**config.mk**
```make
export PLATFORM = asap7
export DESIGN_NAME = color_run_tracker
export DESIGN_NICKNAME = d
export VERILOG_FILES = /design/src/rtl/color_run_tracker.sv
export SDC_FILE = /design/constraint.sdc
export NUM_CORES = 1
export LEC_CHECK = 0
export BUFFER_PORTS_ARGS = -buffer_cell BUFx3_ASAP7_75t_R
export CAP_MARGIN = 15
export CORE_MARGIN = 2
export CORE_UTILIZATION = 55
export CORNER = TC
export DETAILED_ROUTE_END_ITERATION = 16
export GPL_ROUTABILITY_DRIVEN = 1
export GPL_TIMING_DRIVEN = 0
export PLACE_DENSITY = 0.79
export SYNTH_ARGS = -nofsm -noshare
export SYNTH_HDL_FRONTEND = slang
export SYNTH_SLANG_ARGS = --single-unit
```
**constraint.sdc**
```tcl
# times in ps, capacitances in fF
create_clock -name clk -period 710 [get_ports clk]
set_input_delay 142 -clock clk [delete_from_list [all_inputs] [get_ports clk]]
set_output_delay 142 -clock clk [all_outputs]
set_load 1 [all_outputs]
```
**src/rtl/color_run_tracker.sv**
```systemverilog
`default_nettype none
// ============================================================================
// color_run_tracker : run-length encoder for a Blue/Red color stream feeding
//                     a small record FIFO.                       rev 1.0
// ============================================================================
module color_run_tracker #(
    parameter int LEN_WIDTH = 8,
    parameter int DEPTH     = 4
) (
    input  logic                       clk,
    input  logic                       rst,
    input  logic [1:0]                 color_in,
    input  logic                       color_valid,
    input  logic                       flush,
    output logic                       rec_valid,
    input  logic                       rec_ready,
    output logic [1:0]                 rec_color,
    output logic [LEN_WIDTH-1:0]       rec_len,
    output logic [$clog2(DEPTH+1)-1:0] count,
    output logic                       overflow
);
    localparam int                   PTR_W      = $clog2(DEPTH);
    localparam int                   CNT_W      = $clog2(DEPTH + 1);
    localparam logic [CNT_W-1:0]     FULL_COUNT = CNT_W'(DEPTH);
    localparam logic [LEN_WIDTH-1:0] LEN_MAX    = '1;

    typedef enum logic [0:0] {
        IDLE = 1'b0,
        RUN  = 1'b1
    } state_t;

    state_t               state, state_next;
    logic [1:0]           cur_color, cur_color_next;
    logic [LEN_WIDTH-1:0] cur_len, cur_len_next;
    logic                 legal;
    logic                 push;
    logic                 pop;
    logic                 full;
    logic                 accept;
    logic [PTR_W-1:0]     wr_ptr, rd_ptr;
    logic [1:0]           mem_color [DEPTH];
    logic [LEN_WIDTH-1:0] mem_len   [DEPTH];

    assign legal = (color_in == 2'h1) || (color_in == 2'h2);

    always_ff @(posedge clk or posedge rst) begin
        if (rst) begin
            state     <= IDLE;
            cur_color <= '0;
            cur_len   <= '0;
        end else begin
            state     <= state_next;
            cur_color <= cur_color_next;
            cur_len   <= cur_len_next;
        end
    end

    // push marks a run closing this cycle; the record is (cur_color, cur_len)
    always_comb begin
        state_next     = state;
        cur_color_next = cur_color;
        cur_len_next   = cur_len;
        push           = 1'b0;
        case (state)
            IDLE: begin
                if (!flush && color_valid && legal) begin
                    state_next     = RUN;
                    cur_color_next = color_in;
                    cur_len_next   = LEN_WIDTH'(1);
                end
            end
            RUN: begin
                if (flush) begin
                    push       = 1'b1;
                    state_next = IDLE;
                end else if (color_valid) begin
                    if (!legal) begin
                        push       = 1'b1;
                        state_next = IDLE;
                    end else if (color_in == cur_color) begin
                        if (cur_len != LEN_MAX) begin
                            cur_len_next = cur_len + LEN_WIDTH'(1);
                        end
                    end else begin
                        push           = 1'b1;
                        cur_color_next = color_in;
                        cur_len_next   = LEN_WIDTH'(1);
                    end
                end
            end
            default: state_next = IDLE;
        endcase
    end

    assign full      = (count == FULL_COUNT);
    assign rec_valid = (count != '0);
    assign pop       = rec_valid && rec_ready;
    // a pop in the same cycle frees the slot, so a full FIFO still accepts
    assign accept    = push && (!full || pop);

    always_ff @(posedge clk) begin
        if (accept) begin
            mem_color[wr_ptr] <= cur_color;
            mem_len[wr_ptr]   <= cur_len;
        end
    end

    always_ff @(posedge clk or posedge rst) begin
        if (rst) begin
            wr_ptr   <= '0;
            rd_ptr   <= '0;
            count    <= '0;
            overflow <= 1'b0;
        end else begin
            if (accept) begin
                wr_ptr <= wr_ptr + PTR_W'(1);
            end
            if (pop) begin
                rd_ptr <= rd_ptr + PTR_W'(1);
            end
            if (push && !accept) begin
                overflow <= 1'b1;
            end
            case ({accept, pop})
                2'b10:   count <= count + CNT_W'(1);
                2'b01:   count <= count - CNT_W'(1);
                default: count <= count;
            endcase
        end
    end

    assign rec_color = rec_valid ? mem_color[rd_ptr] : 2'b00;
    assign rec_len   = rec_valid ? mem_len[rd_ptr]   : '0;

endmodule
`default_nettype wire
```
**asap7_excerpts/config.mk**
```make
# From asap7/config.mk (excerpt)
# The design's config.mk overrides what is set with ?=.
export DONT_USE_CELLS          = *x1p*_ASAP7* *xp*_ASAP7*
export DONT_USE_CELLS          += SDF* ICG*
export PLACE_DENSITY ?= 0.60
export MIN_ROUTING_LAYER       ?= M2
export MIN_CLK_ROUTING_LAYER   ?= M4
export MAX_ROUTING_LAYER       ?= M7
```
**asap7_excerpts/tech.lef**
```lef
# From asap7/lef/asap7_tech_1x_201209.lef (excerpt)
LAYER M2
  TYPE ROUTING ;
  DIRECTION HORIZONTAL ;
  WIDTH 0.018 ;
  PITCH 0.045 0.036 ;
END M2
LAYER M3
  TYPE ROUTING ;
  DIRECTION VERTICAL ;
  PITCH 0.036 ;
  WIDTH 0.018 ;
END M3
LAYER M4
  TYPE ROUTING ;
  DIRECTION HORIZONTAL ;
  PITCH 0.048 ;
  WIDTH 0.024 ;
END M4
LAYER M5
  TYPE ROUTING ;
  DIRECTION VERTICAL ;
  PITCH 0.048 ;
  WIDTH 0.024 ;
END M5
LAYER M6
  TYPE ROUTING ;
  DIRECTION HORIZONTAL ;
  PITCH 0.064 ;
  WIDTH 0.032 ;
END M6
LAYER M7
  TYPE ROUTING ;
  DIRECTION VERTICAL ;
  PITCH 0.064 ;
  WIDTH 0.032 ;
  TYPE ROUTING ;
  DIRECTION VERTICAL ;
END M7
# From asap7/lef/asap7sc7p5t_28_R_1x_220121a.lef (excerpt)
SITE asap7sc7p5t
  CLASS CORE ;
  SIZE 0.054 BY 0.270 ;
END asap7sc7p5t
```
**asap7_excerpts/setRC.tcl**
```tcl
# From asap7/setRC.tcl (excerpt)
# kohm/um and fF/um, for estimates until the routed wires are extracted.
set_layer_rc -layer M2 -resistance 4.62311E-02 -capacitance 1.84542E-01
set_layer_rc -layer M3 -resistance 3.63251E-02 -capacitance 1.53955E-01
set_layer_rc -layer M4 -resistance 2.03083E-02 -capacitance 1.89434E-01
set_layer_rc -layer M5 -resistance 1.93005E-02 -capacitance 1.71593E-01
set_layer_rc -layer M6 -resistance 1.18619E-02 -capacitance 1.76146E-01
set_layer_rc -layer M7 -resistance 1.25311E-02 -capacitance 1.47030E-01
set_wire_rc -signal -resistance 3.23151E-02 -capacitance 1.73323E-01
set_wire_rc -clock -resistance 5.13971E-02 -capacitance 1.44549E-01
```
**asap7_excerpts/cells.lib**
```liberty
/* Parts of the Liberty data used for synthesis and timing (excerpt, values as in the source). It
   holds, for a selection of cell families, the type with the most instances after synthesis (run
   1). It also covers part of the worst setup path after layout (run 1). Some of that path's arcs
   have their delay table, with only the index points near the path's slews and loads. Where several
   tables fit an arc's edges, the slowest sets its delay; tables that set no delay on this path are
   left out. Units and nominal conditions, the same in each file, are given once. Other cells,
   attributes and tables are omitted. */
/* asap7/lib/NLDM/asap7sc7p5t_AO_RVT_TT_nldm_211120.lib.gz */
library (asap7sc7p5t_AO_RVT_TT_nldm_211120) {
  delay_model : table_lookup;
  capacitive_load_unit (1,ff);
  leakage_power_unit : "1pW";
  time_unit : "1ps";
  voltage_unit : "1V";
  input_threshold_pct_fall : 50;
  input_threshold_pct_rise : 50;
  nom_temperature : 25;
  nom_voltage : 0.7;
  output_threshold_pct_fall : 50;
  output_threshold_pct_rise : 50;
  slew_lower_threshold_pct_fall : 10;
  slew_lower_threshold_pct_rise : 10;
  slew_upper_threshold_pct_fall : 90;
  slew_upper_threshold_pct_rise : 90;
  operating_conditions (PVT_0P7V_25C) {
    process : 1;
    temperature : 25;
    voltage : 0.7;
  }
  cell (AOI21x1_ASAP7_75t_R) {
    area : 0.11664;
    leakage_power () {
      value : 126.959;
    }
    pin (Y) {
      direction : output;
      function : "(!A1 * !B) + (!A2 * !B)";
      max_capacitance : 23.04;
    }
    pin (A1) {
      direction : input;
      capacitance : 1.11252;
    }
    pin (A2) {
      direction : input;
      capacitance : 0.963289;
    }
    pin (B) {
      direction : input;
      capacitance : 1.13437;
    }
  }
}
/* asap7/lib/NLDM/asap7sc7p5t_INVBUF_RVT_TT_nldm_220122.lib.gz */
library (asap7sc7p5t_INVBUF_RVT_TT_nldm_211120) {
  lu_table_template (delay_template_7x7_x1) {
    variable_1 : input_net_transition;
    variable_2 : total_output_net_capacitance;
  }
  cell (BUFx2_ASAP7_75t_R) {
    area : 0.0729;
    pin (Y) {
      direction : output;
      function : "A";
      max_capacitance : 92.16;
      timing () {
        related_pin : "A";
        timing_sense : positive_unate;
        timing_type : combinational;
        cell_rise (delay_template_7x7_x1) {
          index_1 ("20, 40, 80");
          index_2 ("11.52, 23.04");
          values ( \
            "43.0399, 65.9169", \
            "48.6769, 71.4952", \
            "56.2311, 79.1033" \
          );
        }
      }
    }
    pin (A) {
      direction : input;
      capacitance : 0.534279;
    }
  }
  cell (INVx1_ASAP7_75t_R) {
    area : 0.04374;
    leakage_power () {
      value : 51.1588;
    }
    pin (Y) {
      direction : output;
      function : "!A";
      max_capacitance : 46.08;
    }
    pin (A) {
      direction : input;
      capacitance : 0.619928;
    }
  }
}
/* asap7/lib/NLDM/asap7sc7p5t_OA_RVT_TT_nldm_211120.lib.gz */
library (asap7sc7p5t_OA_RVT_TT_nldm_211120) {
  lu_table_template (delay_template_7x7_x1) {
    variable_1 : input_net_transition;
    variable_2 : total_output_net_capacitance;
  }
  cell (OA211x2_ASAP7_75t_R) {
    area : 0.11664;
    pin (Y) {
      direction : output;
      function : "(A1 * B * C) + (A2 * B * C)";
      max_capacitance : 92.16;
      timing () {
        related_pin : "B";
        timing_sense : positive_unate;
        timing_type : combinational;
        when : "(A1 * A2 * C)";
        cell_fall (delay_template_7x7_x1) {
          index_1 ("5, 10, 20");
          index_2 ("1.44, 2.88");
          values ( \
            "35.09, 39.0991", \
            "36.8354, 40.8781", \
            "40.1358, 44.159" \
          );
        }
      }
    }
    pin (A1) {
      direction : input;
      capacitance : 0.488092;
    }
    pin (A2) {
      direction : input;
      capacitance : 0.516908;
    }
    pin (B) {
      direction : input;
      capacitance : 0.393812;
    }
    pin (C) {
      direction : input;
      capacitance : 0.404454;
    }
  }
}
/* asap7/lib/NLDM/asap7sc7p5t_SEQ_RVT_TT_nldm_220123.lib */
library (asap7sc7p5t_SEQ_RVT_TT_nldm_220123) {
  lu_table_template (delay_template_7x7) {
    variable_1 : input_net_transition;
    variable_2 : total_output_net_capacitance;
  }
  cell (DFFASRHQNx1_ASAP7_75t_R) {
    area : 0.37908;
    pin (QN) {
      direction : output;
      function : "IQN";
      max_capacitance : 46.08;
      timing () {
        related_pin : "CLK";
        timing_sense : non_unate;
        timing_type : rising_edge;
        cell_rise (delay_template_7x7) {
          index_1 ("20, 40, 80");
          index_2 ("2.88, 5.76, 11.52");
          values ( \
            "70.0939, 84.197, 108.496", \
            "75.668, 89.7751, 114.05", \
            "83.5705, 97.6775, 121.97" \
          );
        }
      }
    }
    pin (CLK) {
      direction : input;
      capacitance : 0.462899;
    }
    pin (D) {
      direction : input;
      capacitance : 0.561679;
    }
    pin (RESETN) {
      direction : input;
      capacitance : 0.73979;
    }
    pin (SETN) {
      direction : input;
      capacitance : 1.07945;
    }
    ff (IQN,IQNN) {
      clear : "!SETN";
      clocked_on : "CLK";
      next_state : "!D";
      preset : "!RESETN";
    }
  }
  cell (DFFHQNx1_ASAP7_75t_R) {
    area : 0.2916;
    leakage_power () {
      value : 229.737;
    }
    pin (QN) {
      direction : output;
      function : "IQN";
      max_capacitance : 46.08;
    }
    pin (CLK) {
      direction : input;
      capacitance : 0.474736;
    }
    pin (D) {
      direction : input;
      capacitance : 0.558822;
    }
    ff (IQN,IQNN) {
      clocked_on : "CLK";
      next_state : "!D";
    }
  }
}
/* asap7/lib/NLDM/asap7sc7p5t_SIMPLE_RVT_TT_nldm_211120.lib.gz */
library (asap7sc7p5t_SIMPLE_RVT_TT_nldm_211120) {
  lu_table_template (delay_template_7x7_x1) {
    variable_1 : input_net_transition;
    variable_2 : total_output_net_capacitance;
  }
  cell (AND4x1_ASAP7_75t_R) {
    area : 0.10206;
    leakage_power () {
      value : 92.1278;
    }
    pin (Y) {
      direction : output;
      function : "(A * B * C * D)";
      max_capacitance : 46.08;
    }
    pin (A) {
      direction : input;
      capacitance : 0.59462;
    }
    pin (B) {
      direction : input;
      capacitance : 0.552521;
    }
    pin (C) {
      direction : input;
      capacitance : 0.549304;
    }
    pin (D) {
      direction : input;
      capacitance : 0.567779;
    }
  }
  cell (NAND2x1_ASAP7_75t_R) {
    area : 0.08748;
    leakage_power () {
      value : 91.2355;
    }
    pin (Y) {
      direction : output;
      function : "(!A) + (!B)";
      max_capacitance : 46.08;
      timing () {
        related_pin : "A";
        timing_sense : negative_unate;
        timing_type : combinational;
        cell_fall (delay_template_7x7_x1) {
          index_1 ("40, 80, 160");
          index_2 ("0.72, 1.44");
          values ( \
            "13.2224, 16.3091", \
            "16.2852, 20.5129", \
            "19.0939, 25.0875" \
          );
        }
      }
    }
    pin (A) {
      direction : input;
      capacitance : 0.990183;
    }
    pin (B) {
      direction : input;
      capacitance : 0.990331;
    }
  }
}
```
# [Use of the excerpt's cells after synthesis (run 1)]
[synth_cells_by_type] lib_cell="INVx1" count=43 area_um2=1.881
[synth_cells_by_type] lib_cell="AOI21x1" count=42 area_um2=4.899
[synth_cells_by_type] lib_cell="DFFHQNx1" count=40 area_um2=11.664
[synth_cells_by_type] lib_cell="AND4x1" count=39 area_um2=3.980
[synth_cells_by_type] lib_cell="NAND2x1" count=25 area_um2=2.187
[synth_cells_by_type] lib_cell="BUFx2" count=23 area_um2=1.677
[synth_cells_by_type] lib_cell="OA211x2" count=20 area_um2=2.333
[synth_cells_by_type] lib_cell="DFFASRHQNx1" count=19 area_um2=7.203
[synth_cells_by_type] lib_cell="other types (25)" count=101 area_um2=11.795
[synth_cells_by_type] lib_cell="all cells" count=352 area_um2=47.618

# [Cell delays on the worst setup path of the routed design (run 1)]
# With extracted wires. A load is pins plus wire; the timer also models wire resistance, so a delay can differ from the table's value at that load.
[layout_launch] path_kind="register to output" launch_clock_arrival_ps=63.2
[layout_arcs] lib_cell="DFFASRHQNx1" pins="CLK -> QN" edge_in_out="rise -> rise" wire_delay_in_ps=0.0 input_slew_ps=33.7 fanout=5 load_fF=3.84 cell_delay_ps=78.4 out_arrival_ps=141.5
[layout_arcs] lib_cell="BUFx2" pins="A -> Y" edge_in_out="rise -> rise" wire_delay_in_ps=0.2 input_slew_ps=48.8 fanout=10 load_fF=11.80 cell_delay_ps=50.0 out_arrival_ps=191.7
[layout_arcs] lib_cell="NAND2x1" pins="A -> Y" edge_in_out="rise -> fall" wire_delay_in_ps=2.3 input_slew_ps=59.0 fanout=1 load_fF=0.53 cell_delay_ps=13.7 out_arrival_ps=207.7
[layout_arcs] lib_cell="OA211x2" pins="B -> Y" edge_in_out="fall -> fall" wire_delay_in_ps=0.0 input_slew_ps=12.6 fanout=1 load_fF=0.81 cell_delay_ps=35.9 out_arrival_ps=243.7
[layout_arcs] lib_cell="OA21x2" pins="A2 -> Y" edge_in_out="fall -> fall" wire_delay_in_ps=0.1 input_slew_ps=13.2 fanout=1 load_fF=0.67 cell_delay_ps=24.2 out_arrival_ps=268.0
[layout_arcs] lib_cell="BUFx3" pins="A -> Y" edge_in_out="fall -> fall" wire_delay_in_ps=0.0 input_slew_ps=8.6 fanout=1 load_fF=1.20 cell_delay_ps=17.4 out_arrival_ps=285.5
[layout_capture] t_arrival_ps=285.7 required_ps=568.0 setup_slack_ps=282.3

==> flow_summary.yaml, run 1 <==
status:
  status: "finished, final reports clean"
place:
  dp_hpwl_um: 660
  port_buffers: 20
  place.gp.congestion: 0.554
detailed_routing:
  drtAntennaViolNets: 0
  via_per_inst: 7.05
  via_count: 3327
  wl_per_cell_um: 1.81
  drtIter0Drc: 95
  dr.pass1.iters: 3
  totalWireLength_um: 856
  drcViolationCount: 0
timing:
  rsz0062_at_grt: "false"
  min_period_ps: 428
  finalClockSkew_ps: 5.61
  tightest_slew_ps: 168
  fmax_ghz: 2.34
  min_period_over_period_pct: 60.2
  slew_violations: 0
  setup_tns_ps: 0
  finalHoldViolCount: 0
  setup_viol: 0
  hold_ws_ps: 52.2
  max-slew-margin-rel_pct: 47.6
logic_synthesis:
  yosysSeqAreaShare_pct: 39.6
  ys.flop_type: "DFFHQNx1"
  syn-cell-area_um2: 47.6
  synth_area_per_cell_um2: 0.135
  synth_area_leaders: "DFFHQNx1, DFFASRHQNx1, AOI21x1, AND4x1, OA211x2"
  yosys_warnings: 1
  postSynthCellCount: 352
  async_flop_share_pct: 32.2
  yosys_register_bits: 59
  yosysUniqueCellTypes: 33
  yosysMostFrequentCell: "INVx1"
  synth_top_area_share_pct: 24.5
  synth_common_cells: "INVx1, AOI21x1, DFFHQNx1"
  yosys.area.top_type: "DFFHQNx1"
floorplanning:
  die_w_um: 13.3
  die_y_um: 13.3
  initial_core_util_pct: 57.9
  dieArea_um2: 177
  rows: 33
  core-area_um2: 82.3
  io_pins: 22
worst_setup_path:
  arrival_ps: 286
  cp-end-kind: "output port"
  crit_fanout: 10
  regToRegSetupSlack_ps: 390
  setup.worst_path.class: "flip-flop to output port"
  crit_chain: "BUFx2, NAND2x1, OA211x2, OA21x2, BUFx3"
  rr_endpoint: "count[0]$_DFFE_PP0P_"
  ff2ff_path_depth: 6
  worstSetupStartpointType: "flip-flop"
  max_stage_delay_ps: 78
  slowest_stage: "DFFASRHQNx1"
  worstReg2RegStart: "cur_color[1]$_DFFE_PP0P_"
  cp-startpoint: "rd_ptr[1]$_DFFE_PP0P_"
  worstPathRequired_ps: 568
cts:
  cts_root_buf: "BUFx2"
  clock-sinks: 59
  cts_buffer_depth: 2
  cts_hold_buf: 0
  cts_resized: 0
  cts_tree: "done"
  clk-insertion-delay-late_ps: 63
  cts.htree.levels: 3
  numCtsBuffers: 9
  clk_pin_slew_ps: 34
  postCtsSetupBuffers: 0
power:
  p_leak_uw: 0.0423
  ir_drop_v: 0.00323
  powerDensity_nw_per_um2: 9140
flow_run:
  cap_violations: 0
grt:
  overflow: 0
  grt.total_usage_pct: 6.08
  grt_pass1_vias: 3078
  grt_pass1_wl_um: 1450
  grt_max_degree: 20
hold_path:
  hold_path.class: "flip-flop to flip-flop"
  holdPathEnd: "mem_color[2][1]$_DFFE_PP_"
  worstHoldStart: "mem_color[2][1]$_DFFE_PP_"
  min_path_cells: 1
layout:
  fin_util_pct: 65.6
  fin_nets: 408
  fill_cells: 442
  area_growth_pct: 13.3
  drive_gt1_share_pct: 30.3
  num_antenna_cells: 0
[area by class of cell]
cell class / instances / area [um2] / area share [%]
Buffer: 29 / 2.41 / 4.46
Inverter: 43 / 1.88 / 3.49
Timing Repair Buffer: 20 / 1.75 / 3.24
Clock inverter: 1 / 0.0729 / 0.135
Clock buffer: 15 / 1.79 / 3.32
Tap cell: 66 / 1.92 / 3.57
Multi-Input combinational cell: 220 / 24.4 / 45.3
Sequential cell: 59 / 18.9 / 35.0
Tie cell: 19 / 0.831 / 1.54
[placed cells by master (no fill, tap or decap), drive strengths merged, types with 10 or more instances in the layout]
master     netlist  final
AND3            10     10
AND4            43     43
AO21            12     12
AOI21           42     42
BUF             29     64
DFFASRHQN       19     19
DFFHQN          40     40
INV             43     44
NAND2           25     25
OA21            14     14
OA211           20     20
OR4             10     10
TIEHI            1     19
[report_power, final]
part	leakage (uW)	switching (uW)	internal, uW	total, uW
sequential	0.0122	35.0	160	195
combinational	0.0277	99.4	117	216
clock	0.00236	37.0	45.0	82.0
total	0.0423	171	322	493
[registers in the layout (all words and copies together), names as in the netlist]
name and cells:
count 3, cur_color 2, cur_len 8, mem_color 8, mem_len 32, overflow 1
rd_ptr 2, state 1, wr_ptr 2
[logic make-up (layout without fill, tap and decap cells)]
group                  Yosys count  count (layout)  share of synthesized area [%]
AND/OR/NAND/NOR                110             110                           24.3
other                            1              19                         0.0919
flip-flops                      59              59                           39.6
AO/OA/AOI/OAI                  102             102                           24.2
XOR/XNOR                         8               8                           2.69
buffers and inverters           72             108                           9.00
[worst max-delay path: cells and delay by family, from the launching register on]
kind | cells | cell delay [ps]
DFF | 1 | 78
AOI/OAI and AO/OA | 2 | 60
and+or+nand+nor | 1 | 14
buffers and inverters | 2 | 67
[stage by stage]
stage	power [uW]	instance area [um2]	setup WS, ps	cells
after floorplan	367	48.4	362	370
after global placement	414	52.1	330	456
after detailed placement	417	52.1	328	456
after CTS	495	53.9	281	472
after global routing	512	53.9	270	472
final	493	53.9	282	472
[how the worst max path moves through the flow]
stage / endpoint / slack, ps
finish: rec_len[1] / 282
global route: rec_len[0] / 270
CTS: rec_len[1] / 281
detailed placement: count[0]$_DFFE_PP0P_ / 328
global placement: count[0]$_DFFE_PP0P_ / 330
floorplan: mem_len[2][2]$_DFFE_PP_ / 362
[per-layer routing]
metal	up-vias	wire [um]	share of wire [%]	global-route usage, %
M6	0	0	0	0
M1	1321	-	-	-
M3	160	420	49	11.9
M5	0	18	2.1	2.00
M7	-	0	0	0
M2	1826	355	41	14.1
M4	20	61	7.1	1.64
Power figures use the tool's default switching activity.
==> inputs of run 2 (changes only) <==
--- a/config.mk
+++ b/config.mk
@@ -13,7 +13,7 @@
 export DETAILED_ROUTE_END_ITERATION = 16
 export GPL_ROUTABILITY_DRIVEN = 1
 export GPL_TIMING_DRIVEN = 0
-export PLACE_DENSITY = 0.79
+export PLACE_DENSITY = 0.82
 export SYNTH_ARGS = -nofsm -noshare
 export SYNTH_HDL_FRONTEND = slang
 export SYNTH_SLANG_ARGS = --single-unit
==> constraint.sdc (replaced) <==
# times in ps, capacitances in fF
create_clock -name clk -period 352 [get_ports clk]
set_input_delay 70.4 -clock clk [delete_from_list [all_inputs] [get_ports clk]]
set_output_delay 70.4 -clock clk [all_outputs]
set_load 1 [all_outputs]
==> flow_summary.yaml, run 2 (same netlist as run 1, synthesis figures left out) <==
status:
  status: "finished, final reports clean"
layout:
  fin_cells: 473
  largest_reg_flops: 32
  final_cell_mix: "INVx1, AOI21x1, DFFHQNx1, AND4x1, BUFx2"
  multiInputGateArea_um2: 24.4
  area_growth_pct: 13.1
  fill_cells: 445
  fin_nets: 409
  layout_commonest_cell: "INVx1"
  regArea_um2: 18.9
  largestRegisters: "mem_len: 32 flops, cur_len: 8 flops, mem_color: 8 flops"
  fin_util_pct: 65.5
  drive_gt1_share_pct: 30.5
  num_antenna_cells: 0
  largest_register: "mem_len"
grt:
  grt_pass1_vias: 3028
  grt_pass1_wl_um: 1430
  grt_most_used_layer: "M2"
  grtUsagem4_pct: 1.24
  use_m3_pct: 12.5
  overflow: 0
  grt.total_usage_pct: 6.17
  grt_max_degree: 20
  grtUsagem2_pct: 13.8
floorplanning:
  rows: 33
  dieArea_um2: 177
  initial_core_util_pct: 57.9
  die_w_um: 13.3
  io_pins: 22
  die_y_um: 13.3
  core-area_um2: 82.3
hold_path:
  hold_path.class: "input pin to asynchronous set/reset pin"
timing:
  finalHoldViolCount: 0
  setup_viol: 0
  min_period_over_period_pct: 96.9
  tightest_slew_ps: 157
  fmax_ghz: 2.93
  finalClockSkew_ps: 5.28
  setup_tns_ps: 0
  rsz0062_at_grt: "false"
  hold_ws_ps: 37.6
  slew_violations: 0
  max-slew-margin-rel_pct: 51.0
  min_period_ps: 341
worst_setup_path:
  worstSetupStartpointType: "flip-flop"
  regToRegSetupSlack_ps: 31
  ff2ff_path_depth: 6
  rr_endpoint: "count[0]$_DFFE_PP0P_"
  worstReg2RegStart: "cur_color[1]$_DFFE_PP0P_"
  worstPathRequired_ps: 282
  setup.worst_path.class: "flip-flop to output port"
  arrival_ps: 271
  cp-end-kind: "output port"
  crit_fanout: 10
detailed_routing:
  drtAntennaViolNets: 0
  drcViolationCount: 0
  dr.pass1.iters: 3
  via_per_inst: 7.08
  drtIter0Drc: 49
  via_count: 3348
  totalWireLength_um: 893
  wl_per_cell_um: 1.89
power:
  ir_drop_v: 0.00525
  powerDensity_nw_per_um2: 18200
  fin_total_pwr_uw: 981
  p_leak_uw: 0.0421
cts:
  cts_buffer_depth: 2
  clk_pin_slew_ps: 30
  clock-sinks: 59
  cts_tree: "done"
  cts_root_buf: "BUFx2"
  cts.htree.levels: 3
  clk-insertion-delay-late_ps: 61
  numCtsBuffers: 9
flow_run:
  cap_violations: 0
place:
  dp.cells: 456
  place.gp.congestion: 0.605
  port_buffers: 20
  dp_hpwl_um: 672
run 2: changes by cell type in the layout (fill, tap and decap cells not counted), sizes merged:
cell	delta
INV	-1
BUF	+2
run 2: final cells by class:
cell class	count	share of cell area (%)
inverter	43	3.49
timing repair buffer	21	3.41
tap	66	3.57
tie	19	1.54
sequential	59	35.0
buffer	29	4.79
clock buffer	16	2.84
multi-input combinational	220	45.3
run 2: metal layers:
layer | part of all wire (%) | routed length, um | vias up
M2 | 38 | 343 | 1823
M7 | 0 | 0 | -
M1 | - | - | 1324
M3 | 50 | 446 | 179
M6 | 0 | 0 | 0
M4 | 8.6 | 77 | 22
M5 | 2.8 | 25 | 0
run 2: metrics by stage:
stage	instance area [um2]	setup WS (ps)
global route	53.9	1.03
floorplan	48.4	62.0
global placement	52.1	42.3
finish	53.9	10.9
detailed placement	52.1	39.3
CTS	53.6	5.94
run 2: worst max-delay path by stage:
stage / from / slack, ps / to / cells after the start
global route: rd_ptr[1]$_DFFE_PP0P_ / 1 / rec_len[1] / 4
detailed placement: cur_color[1]$_DFFE_PP0P_ / 39 / count[0]$_DFFE_PP0P_ / 6
global placement: cur_color[1]$_DFFE_PP0P_ / 42 / count[0]$_DFFE_PP0P_ / 6
floorplan: cur_color[0]$_DFFE_PP0P_ / 62 / count[0]$_DFFE_PP0P_ / 6
CTS: count[2]$_DFFE_PP0P_ / 6 / rec_color[0] / 5
finish: rd_ptr[1]$_DFFE_PP0P_ / 11 / rec_len[2] / 4
run 2: what timing repair did:
item,4_1_cts,5_1_grt
endpoints found under the hold margin,0,0
hold buffers,0,0
setup buffers,0,1
gates resized for setup,2,6
endpoints found under the setup margin,7,10
run 2: power by group:
part	total, uW	internal [uW]	switching, uW
logic	451	244	207
clock network	136	67.5	68.3
registers	395	323	71.3
total	981	635	347
run 2: worst max-delay path: stages, from the launching register on:
cell,delay [ps]
DFFASRHQNx1,83
BUFx2,44
OA211x2,38
OA21x2,25
BUFx3,18
